`src/rtl/pipelined_tree_multiplier_if.sv`:
```
// Operand/product handshake bundle for pipelined_tree_multiplier.
// The master side provides operands and consumes products.
// The slave side is the multiplier.
//   in_valid/in_ready   : operand handshake; x, y and is_signed travel together
//   out_valid/out_ready : product handshake; o is the 2*WIDTH-bit product
//   occupancy           : number of transactions held in the pipeline (0..3)
interface pipelined_tree_multiplier_if #(
    parameter int WIDTH = 4
);
    logic                   in_valid;
    logic                   in_ready;
    logic [WIDTH-1:0]       x;
    logic [WIDTH-1:0]       y;
    logic                   is_signed;
    logic                   out_valid;
    logic                   out_ready;
    logic [2*WIDTH-1:0]     o;
    logic [1:0]             occupancy;

    modport master (
        output in_valid, x, y, is_signed, out_ready,
        input  in_ready, out_valid, o, occupancy
    );

    modport slave (
        input  in_valid, x, y, is_signed, out_ready,
        output in_ready, out_valid, o, occupancy
    );
endinterface

```
`src/rtl/pipelined_tree_multiplier.sv`:
```
// Three-stage pipelined tree multiplier.
// The stages are:
//   S1 latches the partial-product matrix. In signed mode the matrix uses
//      Baugh-Wooley form.
//   S2 reduces the matrix to two rows with a carry-save tree of full adders.
//   S3 resolves the two rows with a parallel-prefix adder.
// A valid/ready handshake runs on both sides, and stalls collapse bubbles.
// Ports:
//   clk    : rising-edge clock
//   rst_n  : asynchronous active-low reset
//   bus    : slave side of pipelined_tree_multiplier_if. It carries:
//            - in_valid, in_ready, x, y, is_signed
//            - out_valid, out_ready, o, occupancy
// Parameters:
//   WIDTH         : operand width, 2..32
//   PREFIX_SPARSE : 0 = full Kogge-Stone final adder
//                   1 = 4-bit-block sparse prefix with ripple inside the blocks
module pipelined_tree_multiplier #(
    parameter int WIDTH         = 4,
    parameter int PREFIX_SPARSE = 0
) (
    input  logic                       clk,
    input  logic                       rst_n,
    pipelined_tree_multiplier_if.slave bus
);
    localparam int PW   = 2 * WIDTH;        // product width
    localparam int ROWS = WIDTH + 1;        // partial-product rows plus Baugh-Wooley constant row
    localparam int NB   = (PW + 3) / 4;     // 4-bit blocks in the sparse adder
    localparam int PADW = 4 * NB;

    // Baugh-Wooley correction: constant ones at columns WIDTH and 2*WIDTH-1.
    localparam logic [PW-1:0] BW_ONE   = {{(PW-1){1'b0}}, 1'b1};
    localparam logic [PW-1:0] BW_CONST = (BW_ONE << WIDTH) | (BW_ONE << (PW - 1));

    // Number of 3:2 compression levels needed to bring n rows down to two.
    function automatic int csa_levels(input int n);
        int m;
        int lv;
        m  = n;
        lv = 0;
        while (m > 2) begin
            m  = 2 * (m / 3) + (m % 3);
            lv = lv + 1;
        end
        return lv;
    endfunction

    localparam int LEVELS = csa_levels(ROWS);

    // Wallace-style reduction.
    // At each level, every group of three rows becomes a sum row and a
    // shifted carry row. Leftover rows pass straight through to the next level.
    // Carries out of the top column are dropped, which is the intended
    // modulo-2^PW wrap of the Baugh-Wooley constants.
    function automatic logic [2*PW-1:0] csa_reduce(
        input logic [WIDTH-1:0][WIDTH-1:0] pp,
        input logic                        sgn
    );
        logic [PW-1:0] r  [ROWS];
        logic [PW-1:0] nr [ROWS];
        logic [PW-1:0] a;
        logic [PW-1:0] b;
        logic [PW-1:0] c;
        int n;
        int m;
        int idx;
        for (int i = 0; i < WIDTH; i++) begin
            r[i] = PW'(pp[i]) << i;
        end
        r[WIDTH] = BW_CONST & {PW{sgn}};
        n = ROWS;
        for (int lv = 0; lv < LEVELS; lv++) begin
            for (int i = 0; i < ROWS; i++) begin
                nr[i] = '0;
            end
            m = 0;
            for (int g = 0; g < ROWS / 3; g++) begin
                if (3 * g + 2 < n) begin
                    a         = r[3*g];
                    b         = r[3*g+1];
                    c         = r[3*g+2];
                    nr[m]     = a ^ b ^ c;
                    nr[m+1]   = ((a & b) | (a & c) | (b & c)) << 1;
                    m         = m + 2;
                end
            end
            for (int k = 0; k < 3; k++) begin
                idx = 3 * (n / 3) + k;
                if (idx < n) begin
                    nr[m] = r[idx];
                    m     = m + 1;
                end
            end
            for (int i = 0; i < ROWS; i++) begin
                r[i] = nr[i];
            end
            n = m;
        end
        return {r[1], r[0]};
    endfunction

    // Kogge-Stone adder.
    // log2(PW) levels of black cells build the (G,P) prefixes.
    // The carry into bit i is the group generate of bits i-1..0.
    function automatic logic [PW-1:0] ks_add(input logic [PW-1:0] a, input logic [PW-1:0] b);
        logic [PW-1:0] g;
        logic [PW-1:0] p;
        logic [PW-1:0] gg;
        logic [PW-1:0] gp;
        logic [PW-1:0] gn;
        logic [PW-1:0] pn;
        g  = a & b;
        p  = a ^ b;
        gg = g;
        gp = p;
        for (int d = 1; d < PW; d = d * 2) begin
            gn = gg;
            pn = gp;
            for (int i = d; i < PW; i++) begin
                gn[i] = gg[i] | (gp[i] & gg[i-d]);
                pn[i] = gp[i] & gp[i-d];
            end
            gg = gn;
            gp = pn;
        end
        return p ^ {gg[PW-2:0], 1'b0};
    endfunction

    // Sparse prefix adder. It works in three steps:
    //   1. Each 4-bit block forms its group generate/propagate serially.
    //   2. Kogge-Stone runs across the block values only.
    //   3. Each block ripples from its prefix carry.
    // Operands are zero-padded to whole blocks so that no index runs past the top.
    function automatic logic [PW-1:0] sparse_add(input logic [PW-1:0] a, input logic [PW-1:0] b);
        logic [PADW-1:0] g;
        logic [PADW-1:0] p;
        logic [PADW-1:0] s;
        logic [NB-1:0]   bg;
        logic [NB-1:0]   bp;
        logic [NB-1:0]   bgn;
        logic [NB-1:0]   bpn;
        logic [NB-1:0]   cin;
        logic            c;
        g   = PADW'(a) & PADW'(b);
        p   = PADW'(a) ^ PADW'(b);
        s   = '0;
        bg  = '0;
        bp  = '0;
        bgn = '0;
        bpn = '0;
        for (int k = 0; k < NB; k++) begin
            bg[k] = 1'b0;
            bp[k] = 1'b1;
            for (int t = 0; t < 4; t++) begin
                bg[k] = g[4*k+t] | (p[4*k+t] & bg[k]);
                bp[k] = bp[k] & p[4*k+t];
            end
        end
        for (int d = 1; d < NB; d = d * 2) begin
            bgn = bg;
            bpn = bp;
            for (int k = d; k < NB; k++) begin
                bgn[k] = bg[k] | (bp[k] & bg[k-d]);
                bpn[k] = bp[k] & bp[k-d];
            end
            bg = bgn;
            bp = bpn;
        end
        cin = bg << 1;
        for (int k = 0; k < NB; k++) begin
            c = cin[k];
            for (int t = 0; t < 4; t++) begin
                s[4*k+t] = p[4*k+t] ^ c;
                c        = g[4*k+t] | (p[4*k+t] & c);
            end
        end
        return s[PW-1:0];
    endfunction

    logic                        load1_s;
    logic                        load2_s;
    logic                        load3_s;
    logic                        v1_r;
    logic                        v2_r;
    logic                        v3_r;
    logic [WIDTH-1:0][WIDTH-1:0] pp_s;
    logic [WIDTH-1:0][WIDTH-1:0] pp_r1;
    logic                        sgn_r1;
    logic [2*PW-1:0]             red_s;
    logic [PW-1:0]               sum_r2;
    logic [PW-1:0]               carry_r2;
    logic [PW-1:0]               add_s;
    logic [PW-1:0]               o_r;

    // Bubble-collapsing advance: a stage loads when it is empty or when its successor loads.
    assign load3_s = ~v3_r | bus.out_ready;
    assign load2_s = ~v2_r | load3_s;
    assign load1_s = ~v1_r | load2_s;

    // Partial-product matrix.
    // In signed mode, the terms that pair exactly one operand MSB with a
    // non-MSB bit are inverted.
    always_comb begin
        pp_s = '0;
        for (int i = 0; i < WIDTH; i++) begin
            for (int j = 0; j < WIDTH; j++) begin
                pp_s[i][j] = (bus.x[j] & bus.y[i]) ^
                             (bus.is_signed & ((i == WIDTH - 1) != (j == WIDTH - 1)));
            end
        end
    end

    assign red_s = csa_reduce(pp_r1, sgn_r1);

    if (PREFIX_SPARSE != 0) begin : g_sparse_adder
        assign add_s = sparse_add(sum_r2, carry_r2);
    end else begin : g_full_adder
        assign add_s = ks_add(sum_r2, carry_r2);
    end

    // Stage valid flags: each one takes its upstream valid whenever the stage loads.
    always_ff @(posedge clk or negedge rst_n) begin
        if (!rst_n) begin
            v1_r <= 1'b0;
            v2_r <= 1'b0;
            v3_r <= 1'b0;
        end else begin
            if (load1_s) v1_r <= bus.in_valid;
            if (load2_s) v2_r <= v1_r;
            if (load3_s) v3_r <= v2_r;
        end
    end

    // Stage data registers. They hold their value while stalled, so o stays
    // stable under backpressure.
    always_ff @(posedge clk or negedge rst_n) begin
        if (!rst_n) begin
            pp_r1    <= '0;
            sgn_r1   <= 1'b0;
            sum_r2   <= '0;
            carry_r2 <= '0;
            o_r      <= '0;
        end else begin
            if (load1_s) begin
                pp_r1  <= pp_s;
                sgn_r1 <= bus.is_signed;
            end
            if (load2_s) begin
                sum_r2   <= red_s[PW-1:0];
                carry_r2 <= red_s[2*PW-1:PW];
            end
            if (load3_s) begin
                o_r <= add_s;
            end
        end
    end

    assign bus.in_ready  = load1_s;
    assign bus.out_valid = v3_r;
    assign bus.o         = o_r;
    assign bus.occupancy = {1'b0, v1_r} + {1'b0, v2_r} + {1'b0, v3_r};
endmodule

```
`src/flat_wrapper.sv`:
```
// flat-port wrapper written by rule: the top's interface ports become plain ports
module pipelined_tree_multiplier_flat 
#(
    parameter int WIDTH         = 4,
    parameter int PREFIX_SPARSE = 0
)
  (clk, rst_n, bus_in_valid, bus_x, bus_y, bus_is_signed, bus_out_ready, bus_in_ready, bus_out_valid, bus_o, bus_occupancy);
  pipelined_tree_multiplier_if #(.WIDTH(WIDTH)) bus_i ();
  input  logic clk;
  input  logic rst_n;
  input wire logic [$bits(bus_i.in_valid)-1:0] bus_in_valid;
  input wire logic [$bits(bus_i.x)-1:0] bus_x;
  input wire logic [$bits(bus_i.y)-1:0] bus_y;
  input wire logic [$bits(bus_i.is_signed)-1:0] bus_is_signed;
  input wire logic [$bits(bus_i.out_ready)-1:0] bus_out_ready;
  output wire logic [$bits(bus_i.in_ready)-1:0] bus_in_ready;
  output wire logic [$bits(bus_i.out_valid)-1:0] bus_out_valid;
  output wire logic [$bits(bus_i.o)-1:0] bus_o;
  output wire logic [$bits(bus_i.occupancy)-1:0] bus_occupancy;
  assign bus_i.in_valid = bus_in_valid;
  assign bus_i.x = bus_x;
  assign bus_i.y = bus_y;
  assign bus_i.is_signed = bus_is_signed;
  assign bus_i.out_ready = bus_out_ready;
  assign bus_in_ready = bus_i.in_ready;
  assign bus_out_valid = bus_i.out_valid;
  assign bus_o = bus_i.o;
  assign bus_occupancy = bus_i.occupancy;
  pipelined_tree_multiplier #(.WIDTH(WIDTH), .PREFIX_SPARSE(PREFIX_SPARSE)) u_core (.clk(clk), .rst_n(rst_n), .bus(bus_i));
endmodule
```
`config.mk`:
```
export PLATFORM = asap7
export DESIGN_NAME = pipelined_tree_multiplier_flat
export DESIGN_NICKNAME = d
export VERILOG_FILES = /design/src/rtl/pipelined_tree_multiplier_if.sv /design/src/rtl/pipelined_tree_multiplier.sv /design/src/flat_wrapper.sv
export SDC_FILE = /design/constraint.sdc
export NUM_CORES = 1
export LEC_CHECK = 0
export BUFFER_PORTS_ARGS = -buffer_cell BUFx2_ASAP7_75t_R
export CORE_MARGIN = 1
export CORE_UTILIZATION = 58
export CORNER = WC
export DETAILED_ROUTE_END_ITERATION = 6
export PLACE_DENSITY = 0.82
export SYNTH_ARGS = -nofsm -noshare
export SYNTH_HDL_FRONTEND = slang
export SYNTH_SLANG_ARGS = --single-unit
```
`constraint.sdc`:
```
# times in ps, capacitances in fF
create_clock -name clk -period 465 [get_ports clk]
set_input_delay 116.25 -clock clk [delete_from_list [all_inputs] [get_ports clk]]
set_output_delay 116.25 -clock clk [all_outputs]
set_load 3 [all_outputs]
```
==> results by group <==
Logic synthesis
  – Post-Syn Area: 30.4 µm²
  – YS warnings: 1
  – Synth Instances: about 200
  – Synth Register Bits: 40
  – Synth area leader: DFFASRHQNx1
  – Yosys cell types: 25
  – Syn Area/Cell: ~0.15 µm²
  – Sequential area share after synthesis: 0.498
  – Most area-consuming cells after synthesis: DFFASRHQNx1, FAx1, AO21x1, XNOR2x2, NAND2x1
  – Yosys top cell area share: 0.498

Route
  – Avg WL per Cell: 1.33 µm
  – Via density: ~5.5
  – DRT M2 WL: between 150 and 200 µm
  – DRC: 0
  – 1st-pass router iterations: 3
  – Final WL: between 400 and 500 µm
  – DR iter-0 viols: 24
  – Antenna-violating nets left: 0
  – Routed wl M4: about 36 µm
  – M3 wire len: 225 µm
  – Total number of vias: between 1500 and 2000

STA
  – Max Slew Vio Count: 0
  – Period minus WS final: ~460 ps
  – Final TNS setup: 0 ps
  – FMAX: 2.19 GHz
  – Number of setup violations in the final report: 0
  – Max-slew headroom: 0.193
  – Worst-case clock skew: about 9.1 ps
  – Worst setup margin: roughly 7.6 ps
  – Final worst-path cycle share: 0.984
  – Worst slew pin tran: approximately 260 ps
  – Worst Hold Slack: 63.1 ps
  – RSZ-0062 raised after global routing: yes
  – Final Hold Viols: 0

Floorplanning
  – # rows: 26
  – Die span in x: just over 9 µm
  – Die ar.: ~85 µm²
  – Floorplan Core Area: about 50 µm²
  – Initial core utilization: 0.604
  – Die Ht: roughly 9 µm
  – Io pins: 25

Setup path
  – CP max stage delay: 114 ps
  – Reg2Reg Depth: 5
  – Element type at the critical path end: output pin
  – Buffer and inverter count on the worst path: 3
  – Worst Path Max Fanout: 2
  – Worst EP required: 349 ps
  – Worst R2R Start: u_core.pp_r1[6]
  – Critical path start-end classification: flip-flop to output pin
  – Worst EP arrival: 341 ps
  – CP top delay family: flip-flops
  – CP startpoint kind: flip-flop
  – Reg-to-Reg End: u_core.sum_r2[3]
  – Worst path cell trace: BUFx3 > NOR2x2 > AND3x4 > INVx6 > BUFx6f
  – Critical Path Slowest Stage Cell: DFFASRHQNx1
  – Reg2Reg Setup Slack: 21 ps

Clocking
  – H-tree depth: 2
  – CTS Hold Bufs: 0
  – Max clock buf depth: 2
  – Clock Sinks: 40
  – Register clock-pin slew on the reported worst setup and hold paths: approximately 56 ps
  – Later-pin clock latency in the skew report: around 79 ps
  – Clock tree from TritonCTS: done
  – CTS Buf Count: 5
  – CTS root buf: BUFx2

Global route
  – Largest net degree at the start of global routing: 41
  – Total global routing overflow: 0
  – All-layer global routing usage: 0.0668
  – Vias in the first global route: roughly 1800
  – First-pass GRT wire length: 750 µm

Status
  – Outcome: finished clean

Place
  – RePlAce Congestion: ~0.53
  – Port Buffers: 24
  – Detailed placement HPWL: between 300 and 400 µm
  – Pre-CTS setup slack: about 25 ps

Power
  – Leak: 297 nW
  – Power per cell area: 6660 mW/mm²
  – Maximum vdd drop: between 1500 and 2000 µV
  – Total Power: around 0.24 mW

Layout
  – Fraction of layout cells with a size suffix above 1: 0.300
  – # nets final: 292
  – Syn-to-layout area delta: 18.5%
  – Final core occ: 0.715
  – # diodes: 0

Min path
  – Hold path endpoint: u_core.v1_r
  – Hold Path Cell Cnt: 2
  – Hold wc startpoint: bus_in_valid
  – Tightest Hold Check Type: primary input to flip-flop

Job
  – Number of max-cap violations: 0
==> metal layers <==
metal  global-route usage  part of all wire
M2                  0.145              0.36
M3                  0.136              0.53
M4                 0.0255             0.084
M5                 0.0202             0.021
M6                      0                 0
M7                      0                 0
==> synth_stat cells (all sizes together) <==
| cell | n |
|---|---|
| FA | 9 |
| NOR3 | 1 |
| NOR2 | 13 |
| OR3 | 5 |
| TIEHI | 1 |
| AOI21 | 1 |
| XNOR2 | 9 |
| DFFASRHQN | 40 |
| XOR2 | 5 |
| AND3 | 12 |
| OR2 | 2 |
| AND2 | 5 |
| INV | 34 |
| OA21 | 8 |
| NAND2 | 16 |
| BUF | 7 |
| OAI21 | 4 |
| AO21 | 25 |
==> worst reg2reg max path, stage delays in order, from the launching register on <==
cell	delay, ps
DFFASRHQNx1	118
FAx1	94
INVx1	30
FAx1	94
XNOR2x2	56
AO21x1	27
==> what timing repair did <==
item,4_1_cts,5_1_grt
setup buffers,4,3
hold endpoints to repair,0,0
pin swaps,1,1
gates resized for setup,0,5
gates cloned,0,0
endpoints found under the setup margin,3,2
==> power breakdown <==
group | internal [mW] | switching [mW] | leakage, nW | total (mW)
combinational | 0.0492 | 0.0476 | 193 | 0.0971
clock | 0.0166 | 0.0246 | 10.4 | 0.0412
sequential | 0.0912 | 0.0108 | 94.2 | 0.102
total | 0.157 | 0.0830 | 297 | 0.240
==> layout make-up <==
cell class / count / area, µm²
multi-input cells: 115 / 12.7
inverters: 34 / 1.60
well taps: 52 / 1.52
fillers: 259 / 14.4
flip-flops and latches: 40 / 15.2
clock buffers: 6 / 0.569
repair buffers: 34 / 2.65
tie cells: 40 / 1.75
clock inverters: 1 / 0.0875
==> cell usage in the layout, fill, tap and decap left out, drive strengths merged, types with 2 or more instances in the layout <==
master	n
AND2	5
AND3	12
AO21	25
BUF	40
DFFASRHQN	40
FA	9
INV	35
NAND2	16
NOR2	13
OA21	8
OAI21	4
OR2	2
OR3	5
TIEHI	40
XNOR2	9
XOR2	5
==> flip-flops by register name, indices dropped and copies added (netlist names) <==
name	cells
u_core.sgn_r1	1
u_core.sum_r2	8
u_core.bus.o	8
u_core.bus.out_valid	1
u_core.v2_r	1
u_core.v1_r	1
u_core.pp_r1	16
u_core.carry_r2	4
==> stage by stage <==
| stage | std cells | area, µm² |
|---|---|---|
| global placement | 308 | 34.8 |
| finish | 322 | 36.1 |
| CTS | 319 | 35.7 |
| global route | 322 | 36.1 |
| detailed placement | 308 | 34.8 |
| floorplan | 236 | 32.1 |
==> worst max-delay path by stage <==
stage / start / end / cells after the start
after global placement: u_core.pp_r1[6] / u_core.carry_r2[4] / 6
after floorplan: u_core.pp_r1[6] / u_core.carry_r2[4] / 6
after global routing: u_core.bus.out_valid / bus_in_ready / 5
final: u_core.bus.out_valid / bus_in_ready / 5
after CTS: u_core.v1_r / bus_occupancy[0] / 4
after detailed placement: u_core.pp_r1[6] / u_core.carry_r2[4] / 6
==> cell families after synthesis <==
| logic type | share of synthesized area |
|---|---|
| AND/OR/NAND/NOR | 0.163 |
| XOR/XNOR | 0.0738 |
| buffers and inverters | 0.0824 |
| adder cells (fa/ha/maj) | 0.0604 |
| AO/OA/AOI/OAI | 0.120 |
| other | 0.00144 |
| flip-flops | 0.498 |
No activity file was read; power rests on OpenSTA's default activity.
